===== src/rtl/stoch_add_if.sv =====
// Bus between the stochastic-adder sequencer (slave) and its run controller,
// external adder and result consumer (master).
interface stoch_add_if #(
  parameter int CNT_W = 8
);
  logic             start;
  logic [7:0]       a_val;
  logic [7:0]       b_val;
  logic             busy;
  logic             a;
  logic             b;
  logic             rand_bit;
  logic             y;
  logic [CNT_W-1:0] ones_count;
  logic             result_valid;
  logic             result_ready;
  logic             mismatch;
  logic [CNT_W-1:0] mismatch_count;

  modport slave (
    input  start, a_val, b_val, y, result_ready,
    output busy, a, b, rand_bit, ones_count, result_valid, mismatch, mismatch_count
  );

  modport master (
    output start, a_val, b_val, y, result_ready,
    input  busy, a, b, rand_bit, ones_count, result_valid, mismatch, mismatch_count
  );
endinterface


===== src/rtl/stoch_add_sequencer.sv =====
// Drives an external stochastic mux-adder with LFSR-generated bitstreams and counts its 1s.
// Optional adder self-check enabled by defining STOCH_ADDER_CHECK_EN.
module stoch_add_sequencer #(
  parameter int unsigned BIT_LENGTH = 128,
  parameter logic [7:0]  SEED_A     = 8'hA5,
  parameter logic [7:0]  SEED_B     = 8'h3C,
  parameter logic [7:0]  SEED_S     = 8'h5A
) (
  input  logic        clk,
  input  logic        rst,
  stoch_add_if.slave  bus
);
  localparam int CNT_W = $clog2(BIT_LENGTH + 1);
  localparam logic [CNT_W-1:0] LAST_BIT = CNT_W'(BIT_LENGTH - 1);
  localparam logic [CNT_W-1:0] MAX_CNT  = CNT_W'(BIT_LENGTH);

  typedef enum logic [1:0] {IDLE, RUN, DONE} state_t;

  state_t           state, state_next;
  logic [CNT_W-1:0] bit_cnt;
  logic [CNT_W-1:0] ones_q;
  logic [7:0]       lfsr_a, lfsr_b, lfsr_s;
  logic [7:0]       a_cap, b_cap;
  logic             start_run;

  // x^8 + x^6 + x^5 + x^4 + 1, shifting toward the MSB.
  function automatic logic [7:0] lfsr_step(input logic [7:0] v);
    return {v[6:0], v[7] ^ v[5] ^ v[4] ^ v[3]};
  endfunction

  assign start_run = (state == IDLE) && bus.start;

  // NOTE: sequential state uses non-blocking assignments so every register samples pre-edge values.
  always_ff @(posedge clk) begin
    if (rst) state <= IDLE;
    else     state <= state_next;
  end

  // NOTE: next state defaults to the current state first, so no path can infer a latch.
  always_comb begin
    state_next = state;
    case (state)
      IDLE:    if (bus.start)             state_next = RUN;
      RUN:     if (bit_cnt == LAST_BIT)   state_next = DONE;
      DONE:    if (bus.result_ready)      state_next = IDLE;
      default:                            state_next = IDLE;
    endcase
  end

  always_ff @(posedge clk) begin
    if (rst) begin
      lfsr_a  <= SEED_A;
      lfsr_b  <= SEED_B;
      lfsr_s  <= SEED_S;
      a_cap   <= '0;
      b_cap   <= '0;
      bit_cnt <= '0;
      ones_q  <= '0;
    end else if (start_run) begin
      lfsr_a  <= SEED_A;
      lfsr_b  <= SEED_B;
      lfsr_s  <= SEED_S;
      a_cap   <= bus.a_val;
      b_cap   <= bus.b_val;
      bit_cnt <= '0;
      ones_q  <= '0;
    end else if (state == RUN) begin
      // LFSRs advance only after this cycle's bits have been presented to the adder.
      lfsr_a  <= lfsr_step(lfsr_a);
      lfsr_b  <= lfsr_step(lfsr_b);
      lfsr_s  <= lfsr_step(lfsr_s);
      bit_cnt <= bit_cnt + CNT_W'(1);
      if (bus.y && ones_q != MAX_CNT) ones_q <= ones_q + CNT_W'(1);
    end
  end

  assign bus.busy         = (state != IDLE);
  assign bus.result_valid = (state == DONE);
  assign bus.a            = (state == RUN) && (lfsr_a < a_cap);
  assign bus.b            = (state == RUN) && (lfsr_b < b_cap);
  assign bus.rand_bit     = (state == RUN) && (lfsr_s < 8'd128);
  assign bus.ones_count   = ones_q;

`ifdef STOCH_ADDER_CHECK_EN
  logic             mismatch_q;
  logic [CNT_W-1:0] mm_cnt_q;
  logic             expected_y;

  assign expected_y = bus.rand_bit ? bus.b : bus.a;

  always_ff @(posedge clk) begin
    if (rst || start_run) begin
      mismatch_q <= 1'b0;
      mm_cnt_q   <= '0;
    end else if (state == RUN && bus.y != expected_y) begin
      mismatch_q <= 1'b1;
      if (mm_cnt_q != MAX_CNT) mm_cnt_q <= mm_cnt_q + CNT_W'(1);
    end
  end

  assign bus.mismatch       = mismatch_q;
  assign bus.mismatch_count = mm_cnt_q;
`else
  assign bus.mismatch       = 1'b0;
  assign bus.mismatch_count = '0;
`endif
endmodule


===== src/flat_wrapper.sv =====
// flat-port wrapper written by rule: the top's interface ports become plain ports
module stoch_add_sequencer_flat 
#(
  parameter int unsigned BIT_LENGTH = 128,
  parameter logic [7:0]  SEED_A     = 8'hA5,
  parameter logic [7:0]  SEED_B     = 8'h3C,
  parameter logic [7:0]  SEED_S     = 8'h5A
)
  (clk, rst, bus_start, bus_a_val, bus_b_val, bus_y, bus_result_ready, bus_busy, bus_a, bus_b, bus_rand_bit, bus_ones_count, bus_result_valid, bus_mismatch, bus_mismatch_count);
  stoch_add_if #(.CNT_W(($clog2((128) + 1)))) bus_i ();
  input  logic clk;
  input  logic rst;
  input wire logic [$bits(bus_i.start)-1:0] bus_start;
  input wire logic [$bits(bus_i.a_val)-1:0] bus_a_val;
  input wire logic [$bits(bus_i.b_val)-1:0] bus_b_val;
  input wire logic [$bits(bus_i.y)-1:0] bus_y;
  input wire logic [$bits(bus_i.result_ready)-1:0] bus_result_ready;
  output wire logic [$bits(bus_i.busy)-1:0] bus_busy;
  output wire logic [$bits(bus_i.a)-1:0] bus_a;
  output wire logic [$bits(bus_i.b)-1:0] bus_b;
  output wire logic [$bits(bus_i.rand_bit)-1:0] bus_rand_bit;
  output wire logic [$bits(bus_i.ones_count)-1:0] bus_ones_count;
  output wire logic [$bits(bus_i.result_valid)-1:0] bus_result_valid;
  output wire logic [$bits(bus_i.mismatch)-1:0] bus_mismatch;
  output wire logic [$bits(bus_i.mismatch_count)-1:0] bus_mismatch_count;
  assign bus_i.start = bus_start;
  assign bus_i.a_val = bus_a_val;
  assign bus_i.b_val = bus_b_val;
  assign bus_i.y = bus_y;
  assign bus_i.result_ready = bus_result_ready;
  assign bus_busy = bus_i.busy;
  assign bus_a = bus_i.a;
  assign bus_b = bus_i.b;
  assign bus_rand_bit = bus_i.rand_bit;
  assign bus_ones_count = bus_i.ones_count;
  assign bus_result_valid = bus_i.result_valid;
  assign bus_mismatch = bus_i.mismatch;
  assign bus_mismatch_count = bus_i.mismatch_count;
  stoch_add_sequencer #(.BIT_LENGTH(BIT_LENGTH), .SEED_A(SEED_A), .SEED_B(SEED_B), .SEED_S(SEED_S)) u_core (.clk(clk), .rst(rst), .bus(bus_i));
endmodule

===== config.mk =====
export PLATFORM = ihp-sg13g2
export DESIGN_NAME = stoch_add_sequencer_flat
export DESIGN_NICKNAME = d
export VERILOG_FILES = /design/src/rtl/stoch_add_if.sv /design/src/rtl/stoch_add_sequencer.sv /design/src/flat_wrapper.sv
export SDC_FILE = /design/constraint.sdc
export NUM_CORES = 1
export LEC_CHECK = 0
export BUFFER_PORTS_ARGS = -buffer_cell sg13g2_buf_2
export CORE_MARGIN = 18
export CORE_UTILIZATION = 45
export CTS_CLUSTER_SIZE = 5
export DETAILED_ROUTE_END_ITERATION = 16
export GPL_TIMING_DRIVEN = 1
export HOLD_SLACK_MARGIN = 0.15
export PLACE_DENSITY = 0.66
export SLEW_MARGIN = 20
export SYNTH_ARGS = -nofsm -noshare
export SYNTH_HDL_FRONTEND = slang
export SYNTH_SLANG_ARGS = --single-unit

===== constraint.sdc =====
create_clock -name clk -period 1.1 [get_ports clk]
set_clock_uncertainty 0.05 [all_clocks]
set_input_delay 0.22 -clock clk [delete_from_list [all_inputs] [get_ports clk]]
set_output_delay 0.22 -clock clk [all_outputs]
set_load 0.05 [all_outputs]

==> metrics.txt, run 1 <==
status finished with violations; violations in the final reports max-fanout violations, negative setup slack; top-level I/O count 43; type of the worst setup path register to output pin; Site Rows 28; Worst Hold Path Cells 5; Leak 299 nW; Tap Count 0; cell with the biggest individual delay on the critical path sg13g2_dfrbpq_2; portion of the clock cycle consumed by the worst path in the final layout 135%; commonest cells after routing, fill and taps aside sg13g2_nand2_1 (80), sg13g2_tiehi (58), sg13g2_dfrbpq_1 (51), sg13g2_buf_1 (47), sg13g2_buf_2 (35); max-fanout violation count 1; core utilization of the finished layout 64.0%; final-report setup violation count 4; hold violation total from the final report 0; placeable core area 11,400 um^2; Longest Clk Path Bufs 2; CP Max Fanout 3; PnR worst setup slack -0.386 ns; RSZ-0062 raised after global routing yes; per-instance average area after synthesis 15.8 um^2; root buf cell sg13g2_buf_4; TritonRoute pass-1 iters 4; Hold Crit Class input pin to register; Synthesis Warnings 1; Slew @ Worst Pin 0.201 ns; number of pins with negative max-slew slack in the final report 0; area growth from synthesis to layout 39.3%; number of antenna violations at the first check in global routing 0; Critical path buffers and inverters 2; initial core utilization 45.9%; cells traversed along the worst timing path buf_1 > nand2b_1 > a21oi_1 > o21ai_1 > a221oi_1 > nor4_2 > buf_8; area of the die 20,700 um^2; depth of the worst register-to-register path 7; area used by multi-input combinational logic 2190 um^2; wire length after detailed routing 9080 um; Reg-to-Reg Start u_core.state[0]; number of distinct library cell variants in the gate-level netlist after synthesis 26; final total power 5.29 mW; number of max-cap violations 0; quantity of I/O buffers inserted on ports 33; delay of the slowest cell on the worst path 0.19 ns; crit end category output pin; final critical-path required period 1.49 ns; DRC 0; total number of vias 2,399; Reg2Reg Setup Slack 0.01 ns; reg2reg end u_core.bus.ones_count[2]; Horiz. Die Dim 144 um; Post-Syn Area 5230 um^2; maximum frequency from static timing analysis 0.673 GHz; share of the synthesized area in the top cell type 54.4%; count of non-filler cells in the finished layout 511; clock network latency to the later pin of the worst-skew pair 0.33 ns; maximum number of pins on one net before global-route repair 17; Post-synth top flop sg13g2_dfrbpq_1; Congestion Overflow GR 0; share of synthesized area occupied by flip-flops and latches 54.4%; number of nets with antenna violations after routing 0; cells taking the most area after synthesis sg13g2_dfrbpq_1 (54%), sg13g2_nand2_1 (11%), sg13g2_a21oi_1 (5.4%); worst ir drop on vdd 8.80 mV; cts bufs inserted 17; cells after synthesis 331; worst min-delay path endpoint u_core.lfsr_b[1]; fraction of final layout cells with drive strength greater than 1 18.0%; most common library cell in the layout ignoring fill and taps sg13g2_nand2_1; final standard cell area without fillers 7280 um^2; vias in the first global route 2,437; register cell area after layout 2850 um^2; level count of the clock H-tree 4; worst-case headroom to the max-slew limit 92.0%; Post-DP Area 6150 um^2; Synth Register Bits 58; global-route total usage across every layer 6.44%; antenna cells 0; first-pass GRT wire length 14,700 um; die height 144 um; required time worst endpoint 0.83 ns; final layout net count 519; Yosys top cell by area sg13g2_dfrbpq_1; Routed wire per std cell 17.8 um; vias per cell 4.69; Placed Instances 445; final-layout fill cell count 605; placed wire-length estimate after detailed placement 6540 um; number of clock sinks 58; Iteration-0 DRC Markers 97; last weighted congestion value of the routability-driven placer 0.483; startpoint of the worst hold path bus_start; Clock Pin Slew Worst Setup and Hold Paths 0.03 ns; Worst setup SP type register; power density normalized to cell area 726 nW/um^2; arrival time of data at the critical path endpoint 1.22 ns; clock tree from TritonCTS done; family of cells with the greatest summed delay on the critical path compound AO/OA/AOI/OAI gates
==> area by class of cell <==
| type | count | share of cell area, % |
|---|---|---|
| Sequential cell | 58 | 39.2 |
| Timing Repair Buffer | 107 | 16.4 |
| Clock inverter | 6 | 0.449 |
| Multi-Input combinational cell | 235 | 30.1 |
| Tie cell | 67 | 6.68 |
| Inverter | 12 | 0.922 |
| Clock buffer | 26 | 6.28 |
==> worst max-delay path by stage <==
stage          endpoint             start  slack (ns)  depth (start not counted)
6_report          bus_a  u_core.lfsr_a[3]       -0.39                          7
5_1_grt           bus_a   u_core.a_cap[3]       -0.50                          6
4_1_cts           bus_a  u_core.lfsr_a[3]       -0.38                          7
3_5_place_dp      bus_a  u_core.lfsr_a[1]       -0.09                          6
3_3_place_gp      bus_a  u_core.lfsr_a[1]       -0.07                          6
2_1_floorplan     bus_b   u_core.state[0]        -0.1                          4
==> cells by family after synthesis <==
| kind of cell | count (synthesis) | synth area share [%] |
|---|---|---|
| DFF | 58 | 54.4 |
| other | 2 | 0.278 |
| xor gates and xnor gates | 24 | 6.66 |
| and+or+nand+nor | 167 | 25.8 |
| buffers and inverters | 36 | 4.79 |
| AOI/OAI and AO/OA | 44 | 8.08 |
==> worst min-delay path: cells and delay by family <==
family	cells	cell delay, ns
compound gates	1	0.04
buf+inv	2	0.16
simple gates	2	0.14
==> timing repair <==
action                     CTS  global route
hold buffers                18             1
gates resized for setup     15            28
setup buffers                3            14
pin swaps                   11            10
setup endpoints to repair    5            34
hold endpoints to repair    19             3
cloned                       0             0
==> cells in the mapped netlist, types with 2 or more instances <==
| cell type | n |
|---|---|
| sg13g2_a221oi_1 | 3 |
| sg13g2_o21ai_1 | 6 |
| sg13g2_nand2b_1 | 11 |
| sg13g2_inv_1 | 12 |
| sg13g2_dfrbpq_1 | 58 |
| sg13g2_a21oi_1 | 31 |
| sg13g2_nor2_1 | 28 |
| sg13g2_nor2b_1 | 8 |
| sg13g2_xnor2_1 | 11 |
| sg13g2_xor2_1 | 13 |
| sg13g2_and4_1 | 2 |
| sg13g2_nand3_1 | 18 |
| sg13g2_buf_1 | 18 |
| sg13g2_nand4_1 | 4 |
| sg13g2_nor3_1 | 7 |
| sg13g2_buf_2 | 6 |
| sg13g2_nor4_1 | 2 |
| sg13g2_a22oi_1 | 4 |
| sg13g2_nand2_1 | 82 |
==> state kept, by name, indices dropped and copies added (netlist names) <==
name and count:
u_core.lfsr_b 8, u_core.b_cap 8, u_core.state 2, u_core.bit_cnt 8, u_core.lfsr_a 8, u_core.lfsr_s 8, u_core.a_cap 8, u_core.bus.ones_count 8
==> per-stage QoR <==
| step | TNS [ns] | worst slack, ns | hold slack [ns] |
|---|---|---|---|
| final | -0.914 | -0.386 | 0.217 |
| after global routing | -1.52 | -0.500 | 0.227 |
| after CTS | -0.889 | -0.382 | 0.155 |
| after detailed placement | -0.107 | -0.0902 | 0.242 |
| after global placement | -0.0738 | -0.0738 | 0.236 |
| after floorplan | -0.185 | -0.0993 | 0.221 |
==> routing by layer <==
| layer | global-route usage [%] | vias to the layer above | wire length (um) |
|---|---|---|---|
| Metal2 | 16.8 | 983 | 5490 |
| Metal3 | 9.73 | 12 | 3540 |
| Metal5 | 0 | - | 0 |
| Metal1 | - | 1404 | - |
| Metal4 | 0 | 0 | 53 |
==> power by group <==
group	internal [mW]	total [mW]	switching [mW]
sequential	2.92	2.96	0.0414
clock	1.20	1.84	0.640
combinational	0.224	0.487	0.262
Power figures use the tool's default switching activity.
==> inputs of run 2 (changes only) <==
--- a/config.mk
+++ b/config.mk
@@ -5,6 +5,7 @@
 export SDC_FILE = /design/constraint.sdc
 export NUM_CORES = 1
 export LEC_CHECK = 0
+export ABC_AREA = 1
 export BUFFER_PORTS_ARGS = -buffer_cell sg13g2_buf_2
 export CORE_MARGIN = 18
 export CORE_UTILIZATION = 45
==> run 2 against run 1 <==
Compared with the run above: the flow still finishes with violations (max-fanout violations, negative setup slack); sequential power about the same; routed wire length about the same; utilization increased by 0.48 points; hold slack lost 0.0069 ns; synthesized cell count grew 6.3%; cell count is 2.7% higher; fmax grew 6.6%; first-iteration DRC count increased by 54%; combinational power rose by 8.0%; via count increased by 5.2%; critical path type unchanged.
==> metrics.txt, run 2 <==
reg2reg end u_core.bit_cnt[6] (was u_core.bus.ones_count[2]); PnR worst setup slack -0.294 ns (was -0.386 ns); startpoint of the worst hold path bus_start (unchanged); clock network latency to the later pin of the worst-skew pair 0.33 ns (about the same); number of pins with negative max-slew slack in the final report 0 (unchanged); fraction of final layout cells with drive strength greater than 1 22.7% (was 18.0%); CP Max Fanout 3 (unchanged); Leak 297 nW (was 299 nW); type of the worst setup path register to output pin (unchanged); DRC 0 (unchanged); antenna cells 0 (unchanged); crit end category output pin (unchanged); worst ir drop on vdd 7.24 mV (was 8.80 mV); Longest Clk Path Bufs 2 (unchanged); root buf cell sg13g2_buf_4 (unchanged); global-route total usage across every layer 6.41% (was 6.44%); wire length after detailed routing 9080 um (about the same); maximum number of pins on one net before global-route repair 17 (unchanged); Worst Hold Path Cells 5 (unchanged); worst min-delay path endpoint u_core.lfsr_s[6] (was u_core.lfsr_b[1]); Congestion Overflow GR 0 (unchanged); area used by multi-input combinational logic 2110 um^2 (was 2190 um^2); Iteration-0 DRC Markers 149 (was 97); level count of the clock H-tree 4 (unchanged); worst-case headroom to the max-slew limit 92.3% (was 92.0%); routed length on Metal3 3740 um (was 3540 um); cells taking the most area after synthesis sg13g2_dfrbpq_1 (54%), sg13g2_nand2_1 (9.9%), sg13g2_a21oi_1 (7.9%) (was sg13g2_dfrbpq_1 (54%), sg13g2_nand2_1 (11%), sg13g2_a21oi_1 (5.4%)); Synthesis Warnings 1 (unchanged); Tap Count 0 (unchanged); Reg-to-Reg Start u_core.state[0] (unchanged); number of nets with antenna violations after routing 0 (unchanged); Site Rows 28 (unchanged); total number of vias 2,524 (was 2,399); Critical path buffers and inverters 2 (unchanged); worst setup timing slack at the placement stage -0.00838 ns (was -0.0902 ns); RSZ-0062 raised after global routing yes (unchanged); cell occurring most often along the worst timing path sg13g2_nand2_2; hold slack final 0.210 ns (was 0.217 ns); share of synthesized area occupied by flip-flops and latches 54.0% (was 54.4%); first-pass GRT wire length 15,300 um (was 14,700 um); placed wire-length estimate after detailed placement 6750 um (was 6540 um); power density normalized to cell area 729 nW/um^2 (was 726 nW/um^2); violations in the final reports max-fanout violations, negative setup slack (unchanged); area growth from synthesis to layout 39.3% (about the same); number of antenna violations at the first check in global routing 0 (unchanged); vias per cell 4.81 (was 4.69); number of distinct library cell variants in the gate-level netlist after synthesis 29 (was 26); Routed wire per std cell 17.3 um (was 17.8 um); Horiz. Die Dim 144 um (about the same); required time worst endpoint 0.83 ns (about the same); delay of the slowest cell on the worst path 0.19 ns (about the same); Slew @ Worst Pin 0.193 ns (was 0.201 ns); status finished with violations (unchanged); most common cell in the synthesized netlist sg13g2_nand2_1 (unchanged); cts bufs inserted 17 (unchanged); arrival time of data at the critical path endpoint 1.12 ns (was 1.22 ns); final-report setup violation count 3 (was 4); register cell area after layout 2860 um^2 (was 2850 um^2); die height 144 um (about the same); Reg2Reg Setup Slack 0.03 ns (was 0.01 ns); max-fanout violation count 1 (unchanged); clock tree from TritonCTS done (unchanged); Worst setup SP type register (unchanged); placeable core area 11,400 um^2 (unchanged); portion of the clock cycle consumed by the worst path in the final layout 127% (was 135%); sum of routed wire segments on Metal2 5240 um (was 5490 um); share of the synthesized area in the top cell type 54.0% (was 54.4%); area of the die 20,800 um^2 (was 20,700 um^2); Post-Syn Area 5260 um^2 (was 5230 um^2); cell with the biggest individual delay on the critical path sg13g2_dfrbpq_1 (was sg13g2_dfrbpq_2); cells after synthesis 352 (was 331); routed wl Metal4 98 um (was 53 um); vias in the first global route 2,632 (was 2,437); Yosys top cell by area sg13g2_dfrbpq_1 (unchanged); final-layout fill cell count 603 (was 605); initial core utilization 46.3% (was 45.9%); most common library cell in the layout ignoring fill and taps sg13g2_tiehi (was sg13g2_nand2_1); last weighted congestion value of the routability-driven placer 0.485 (was 0.483); quantity of I/O buffers inserted on ports 33 (unchanged); top-level I/O count 43 (unchanged); hold violation total from the final report 0 (unchanged); final layout net count 533 (was 519); number of clock sinks 58 (unchanged); family of cells with the greatest summed delay on the critical path simple AND/OR/NAND/NOR gates (was compound AO/OA/AOI/OAI gates); Top Metal Used Metal4 (unchanged); number of max-cap violations 0 (unchanged); Post-synth top flop sg13g2_dfrbpq_1 (unchanged); final critical-path required period 1.39 ns (was 1.49 ns); Synth Register Bits 58 (unchanged); Hold Crit Class input pin to register (unchanged); ranking of synthesized cells by instance count sg13g2_nand2_1 (72), sg13g2_dfrbpq_1 (58), sg13g2_a21oi_1 (46) (was sg13g2_nand2_1 (82), sg13g2_dfrbpq_1 (58), sg13g2_a21oi_1 (31)); commonest cells after routing, fill and taps aside sg13g2_tiehi (58), sg13g2_nand2_1 (57), sg13g2_dfrbpq_1 (48), sg13g2_a21oi_1 (43), sg13g2_buf_2 (38) (was sg13g2_nand2_1 (80), sg13g2_tiehi (58), sg13g2_dfrbpq_1 (51), sg13g2_buf_1 (47), sg13g2_buf_2 (35)); cells traversed along the worst timing path inv_2 > nand2_2 > nand2_2 > nor2b_1 > nand2_1 > nand2_2 > nand2_2 > nand2_2 > nand2_2 > nand2_2 > a21oi_2 > buf_8 (was buf_1 > nand2b_1 > a21oi_1 > o21ai_1 > a221oi_1 > nor4_2 > buf_8); TritonRoute pass-1 iters 5 (was 4); per-instance average area after synthesis 15.0 um^2 (was 15.8 um^2); depth of the worst register-to-register path 11 (was 7); Clock Pin Slew Worst Setup and Hold Paths 0.03 ns (about the same); maximum frequency from static timing analysis 0.717 GHz (was 0.673 GHz)
==> run 2: changes by cell type in the layout (fill, tap and decap cells not counted), sizes merged, moves of 3 or more <==
| cell | change |
|---|---|
| nor3 | +3 |
| o21ai | +19 |
| nand2 | -8 |
| a22oi | +3 |
| xor2 | -12 |
| a21oi | +15 |
| nand2b | -9 |
| inv | +28 |
| buf | -9 |
| a221oi | -3 |
| nand3 | -8 |
==> run 2: cell families (layout without fill, tap and decap cells) <==
| logic type | count (synthesis) | after routing | synth area share, % |
|---|---|---|---|
| other cells | 2 | 67 | 0.276 |
| compound gates | 79 | 79 | 13.9 |
| buf+inv | 62 | 170 | 7.41 |
| flops | 58 | 58 | 54.0 |
| simple gates | 140 | 140 | 21.4 |
| xor+xnor | 11 | 11 | 3.03 |
==> run 2: how the worst max path moves through the flow <==
stage          endpoint  cells after the start  slack [ns]        startpoint
2_1_floorplan     bus_a                      6       0.001   u_core.state[0]
3_3_place_gp      bus_a                     12      -0.003  u_core.lfsr_a[1]
3_5_place_dp      bus_a                     12      -0.008  u_core.lfsr_a[0]
4_1_cts           bus_a                     12       -0.32  u_core.lfsr_a[1]
5_1_grt           bus_a                     12       -0.41  u_core.lfsr_a[3]
6_report          bus_a                     12       -0.29  u_core.lfsr_a[3]
==> run 2: layout make-up <==
| class | count | share of cell area (%) |
|---|---|---|
| Sequential cell | 58 | 39.0 |
| Multi-Input combinational cell | 230 | 28.7 |
| Timing Repair Buffer | 98 | 15.7 |
| Tie cell | 67 | 6.63 |
| Clock buffer | 26 | 6.23 |
| Inverter | 40 | 3.24 |
| Clock inverter | 6 | 0.445 |
==> run 2: routing by layer <==
layer | vias up | global-route usage, %
Metal1 | 1446 | -
Metal2 | 1057 | 16.5
Metal3 | 21 | 9.95
Metal4 | 0 | 0
Metal5 | - | 0
==> run 2: worst register-to-register path, stage delays in order, from the launching register on <==
cell	delay, ns
sg13g2_dfrbpq_1	0.18
sg13g2_inv_1	0.04
sg13g2_nor2_2	0.06
sg13g2_inv_2	0.04
sg13g2_buf_2	0.08
sg13g2_nor3_2	0.12
sg13g2_nand2_2	0.08
sg13g2_nor2b_2	0.08
sg13g2_nand2_2	0.07
sg13g2_buf_1	0.08
sg13g2_inv_1	0.03
sg13g2_nor3_1	0.03
==> run 2: what timing repair did <==
item	in CTS	in global routing
endpoints found under the setup margin	4	38
hold buffers	19	0
endpoints found under the hold margin	19	0
pin swaps	3	13
resized for setup	25	30
setup buffers	4	6
cloned	0	0
==> run 2: stage by stage <==
stage / total power, mW / setup TNS (ns) / std cells / utilization [%] / instance area [um^2]
floorplan: 3.28 / 0 / 417 / - / 5760
detailed placement: 3.42 / -0.00838 / 465 / 54.9 / 6240
CTS: 5.35 / -0.650 / 520 / 63.2 / 7190
global placement: 3.41 / -0.00275 / 465 / 54.9 / 6240
finish: 5.34 / -0.599 / 525 / 64.4 / 7330
global route: 5.57 / -1.05 / 525 / 64.4 / 7330
==> run 2: power by group <==
group / switching, mW / internal (mW)
clock: 0.642 / 1.20
combinational: 0.293 / 0.233
sequential: 0.0430 / 2.93
total: 0.978 / 4.37
==> inputs of run 3 (changes only) <==
--- a/config.mk
+++ b/config.mk
@@ -7,13 +7,13 @@
 export LEC_CHECK = 0
 export ABC_AREA = 1
 export BUFFER_PORTS_ARGS = -buffer_cell sg13g2_buf_2
-export CORE_MARGIN = 18
 export CORE_UTILIZATION = 45
 export CTS_CLUSTER_SIZE = 5
 export DETAILED_ROUTE_END_ITERATION = 16
 export GPL_TIMING_DRIVEN = 1
 export HOLD_SLACK_MARGIN = 0.15
-export PLACE_DENSITY = 0.66
+export PLACE_DENSITY = 0.69
+export SETUP_SLACK_MARGIN = 0.4
 export SLEW_MARGIN = 20
 export SYNTH_ARGS = -nofsm -noshare
 export SYNTH_HDL_FRONTEND = slang
==> constraint.sdc (replaced) <==
create_clock -name clk -period 1.2 [get_ports clk]
set_clock_uncertainty 0.05 [all_clocks]
set_input_delay 0.24 -clock clk [delete_from_list [all_inputs] [get_ports clk]]
set_output_delay 0.24 -clock clk [all_outputs]
set_load 0.05 [all_outputs]
==> run 3 against run 2 <==
Compared with the run above: the flow still finishes with violations (max-fanout violations, negative setup slack); hold slack improved by 0.029 ns; register-to-register slack lost 0.09 ns; via count increased by 23%; flip-flop and latch count did not move; combinational power up 48%; sequential power shrank 7.7%; critical path type unchanged; largest power group unchanged.
==> metrics.txt, run 3 (same netlist as run 2, synthesis figures left out) <==
Reg2Reg Setup Slack -0.06 ns (was 0.03 ns); Clock Pin Slew Worst Setup and Hold Paths 0.03 ns (about the same); vias per cell 5.35 (was 4.81); number of nets with antenna violations after routing 0 (unchanged); Switching Fraction 19.9% (was 18.3%); final layout net count 588 (was 533); power density normalized to cell area 589 nW/um^2 (was 729 nW/um^2); required time worst endpoint 0.91 ns (was 0.83 ns); part of the power in registers 52.3% (was 55.7%); placed wire-length estimate after detailed placement 6530 um (was 6750 um); area of the die 20,500 um^2 (was 20,800 um^2); count of non-filler cells in the finished layout 579 (was 525); top-level I/O count 43 (unchanged); placeable core area 11,400 um^2 (unchanged); level count of the clock H-tree 4 (unchanged); worst ir drop on vdd 6.62 mV (was 7.24 mV); portion of the clock cycle consumed by the worst path in the final layout 123%; Iteration-0 DRC Markers 261 (was 149); final critical-path required period 1.48 ns; root buf cell sg13g2_buf_4 (unchanged); maximum frequency from static timing analysis 0.677 GHz; arrival time of data at the critical path endpoint 1.19 ns (was 1.12 ns); Slew @ Worst Pin 0.218 ns (was 0.193 ns); startpoint of the worst hold path u_core.b_cap[2] (was bus_start); core utilization of the finished layout 78.1% (was 64.4%); Horiz. Die Dim 143 um (was 144 um); Routed wire per std cell 22.6 um (was 17.3 um); Tap Count 0 (unchanged); RSZ-0062 raised after global routing yes (unchanged); reg2reg end u_core.lfsr_b[0] (was u_core.bit_cnt[6]); type of the worst setup path register to output pin (unchanged); fraction of power consumed by the clock network 32.9% (was 34.5%); quantity of I/O buffers inserted on ports 33 (unchanged); clock network latency to the later pin of the worst-skew pair 0.34 ns (was 0.33 ns); number of antenna violations at the first check in global routing 0 (unchanged); Critical Path Start u_core.lfsr_a[3] (unchanged); switching component of the power 1.04 mW (was 0.978 mW); depth of the worst register-to-register path 12 (was 11); commonest cells after routing, fill and taps aside sg13g2_buf_1 (66), sg13g2_tiehi (58), sg13g2_buf_8 (51), sg13g2_nand2_1 (39), sg13g2_dfrbpq_1 (39) (was sg13g2_tiehi (58), sg13g2_nand2_1 (57), sg13g2_dfrbpq_1 (48), sg13g2_a21oi_1 (43), sg13g2_buf_2 (38)); clock tree from TritonCTS done (unchanged); antenna cells 0 (unchanged); die height 143 um (was 144 um); vias in the first global route 2,871 (was 2,632); CP Max Fanout 3 (unchanged); global-route total usage across every layer 8.21% (was 6.41%); Site Rows 28 (unchanged); hold violation total from the final report 0 (unchanged); fraction of final layout cells with drive strength greater than 1 37.0% (was 22.7%); Reg-to-Reg Start u_core.state[0] (unchanged); final standard cell area without fillers 8890 um^2 (was 7330 um^2); DRC 0 (unchanged); crit end category output pin (unchanged); most common library cell in the layout ignoring fill and taps sg13g2_buf_1 (was sg13g2_tiehi); last weighted congestion value of the routability-driven placer 0.484 (was 0.485); total number of vias 3,097 (was 2,524); number of clock sinks 58 (unchanged); Hold Crit Class register to register (was input pin to register); maximum number of pins on one net before global-route repair 17 (unchanged); Congestion Overflow GR 0 (unchanged); status finished with violations (unchanged); area growth from synthesis to layout 68.8% (was 39.3%); Longest Clk Path Bufs 2 (unchanged); Post-DP Area 6210 um^2 (was 6240 um^2); final-report setup violation count 31 (was 3); number of max-cap violations 0 (unchanged); Leak 260 nW (was 297 nW); final-layout fill cell count 391 (was 603); cts bufs inserted 17 (unchanged); Internal Pwr Total 4.19 mW (was 4.37 mW); Placed Instances 456 (was 465); wire length after detailed routing 13,100 um (was 9080 um); Worst Hold Path Cells 2 (was 5); max-fanout violation count 1 (unchanged); worst min-delay path endpoint u_core.b_cap[2] (was u_core.lfsr_s[6]); relative contribution of combinational cells to total power 14.8% (was 9.8%); final total power 5.24 mW (was 5.34 mW); worst-case headroom to the max-slew limit 91.3% (was 92.3%); TritonRoute pass-1 iters 4 (was 5); number of pins with negative max-slew slack in the final report 0 (unchanged); Worst setup SP type register (unchanged); violations in the final reports max-fanout violations, negative setup slack (unchanged); initial core utilization 46.3% (unchanged); PnR worst setup slack -0.277 ns (was -0.294 ns); first-pass GRT wire length 18,400 um (was 15,300 um)
-- run 3: changes by cell type in the layout (fill, tap and decap cells not counted), sizes merged --
cell	before	now
dlygate4sd3	19	18
buf	105	160
-- run 3: per-stage QoR --
step	setup TNS [ns]	setup slack [ns]	hold WS (ns)
after global routing	-4.29	-0.365	0.246
after floorplan	0	0.154	0.215
after global placement	0	0.0651	0.233
after CTS	-0.493	-0.243	0.212
after detailed placement	0	0.0294	0.238
final	-1.27	-0.277	0.240
-- run 3: how the worst max path moves through the flow --
stage          endpoint  slack (ns)  depth (start not counted)
2_1_floorplan     bus_a        0.15                         11
4_1_cts           bus_a       -0.24                         11
5_1_grt           bus_a       -0.36                         12
6_report          bus_a       -0.28                         12
3_5_place_dp      bus_a        0.03                         12
3_3_place_gp      bus_a        0.07                         12
-- run 3: final cells by class --
type | instances | area (um^2) | share of cell area (%)
repair buffers | 153 | 2400 | 27.1
flip-flops and latches | 58 | 2880 | 32.4
clock buffers | 25 | 450 | 5.06
multi-input cells | 230 | 2380 | 26.7
tie cells | 67 | 486 | 5.47
inverters | 40 | 263 | 2.96
clock inverters | 6 | 32.7 | 0.367
-- run 3: power by group through the flow --
| stage | sequential [mW] | combinational, mW | clock (mW) |
|---|---|---|---|
| after global placement | 2.75 | 0.367 | 0 |
| final | 2.74 | 0.776 | 1.72 |
| after floorplan | 2.74 | 0.307 | 0 |
| after detailed placement | 2.75 | 0.373 | 0 |
| after global routing | 2.74 | 0.831 | 1.84 |
| after CTS | 2.73 | 0.644 | 1.73 |
-- run 3: layer usage --
| metal | vias up | part of all wire [%] | wire [um] | global-route usage [%] |
|---|---|---|---|---|
| Metal5 | - | 0 | 0 | 0 |
| Metal4 | 0 | 5.3 | 697 | 0.114 |
| Metal3 | 107 | 35 | 4620 | 11.0 |
| Metal2 | 1436 | 59 | 7770 | 23.1 |
| Metal1 | 1554 | - | - | - |
-- run 3: critical path: stages (launching register included) --
cell and delay (ns):
sg13g2_dfrbpq_2 0.19, sg13g2_inv_2 0.04, sg13g2_nand2_1 0.05, sg13g2_nand2_2 0.06, sg13g2_nor2b_2 0.06, sg13g2_nand2_2 0.06
sg13g2_nand2_2 0.04, sg13g2_nand2_2 0.06, sg13g2_nand2_2 0.04, sg13g2_nand2_2 0.05, sg13g2_nand2_2 0.04, sg13g2_a21oi_2 0.06
sg13g2_buf_8 0.10
-- run 3: timing repair --
item,CTS,global route
endpoints found under the setup margin,71,71
endpoints found under the hold margin,18,0
hold buffers,18,0
pin swaps,23,19
setup buffers,47,27
gates resized for setup,152,41
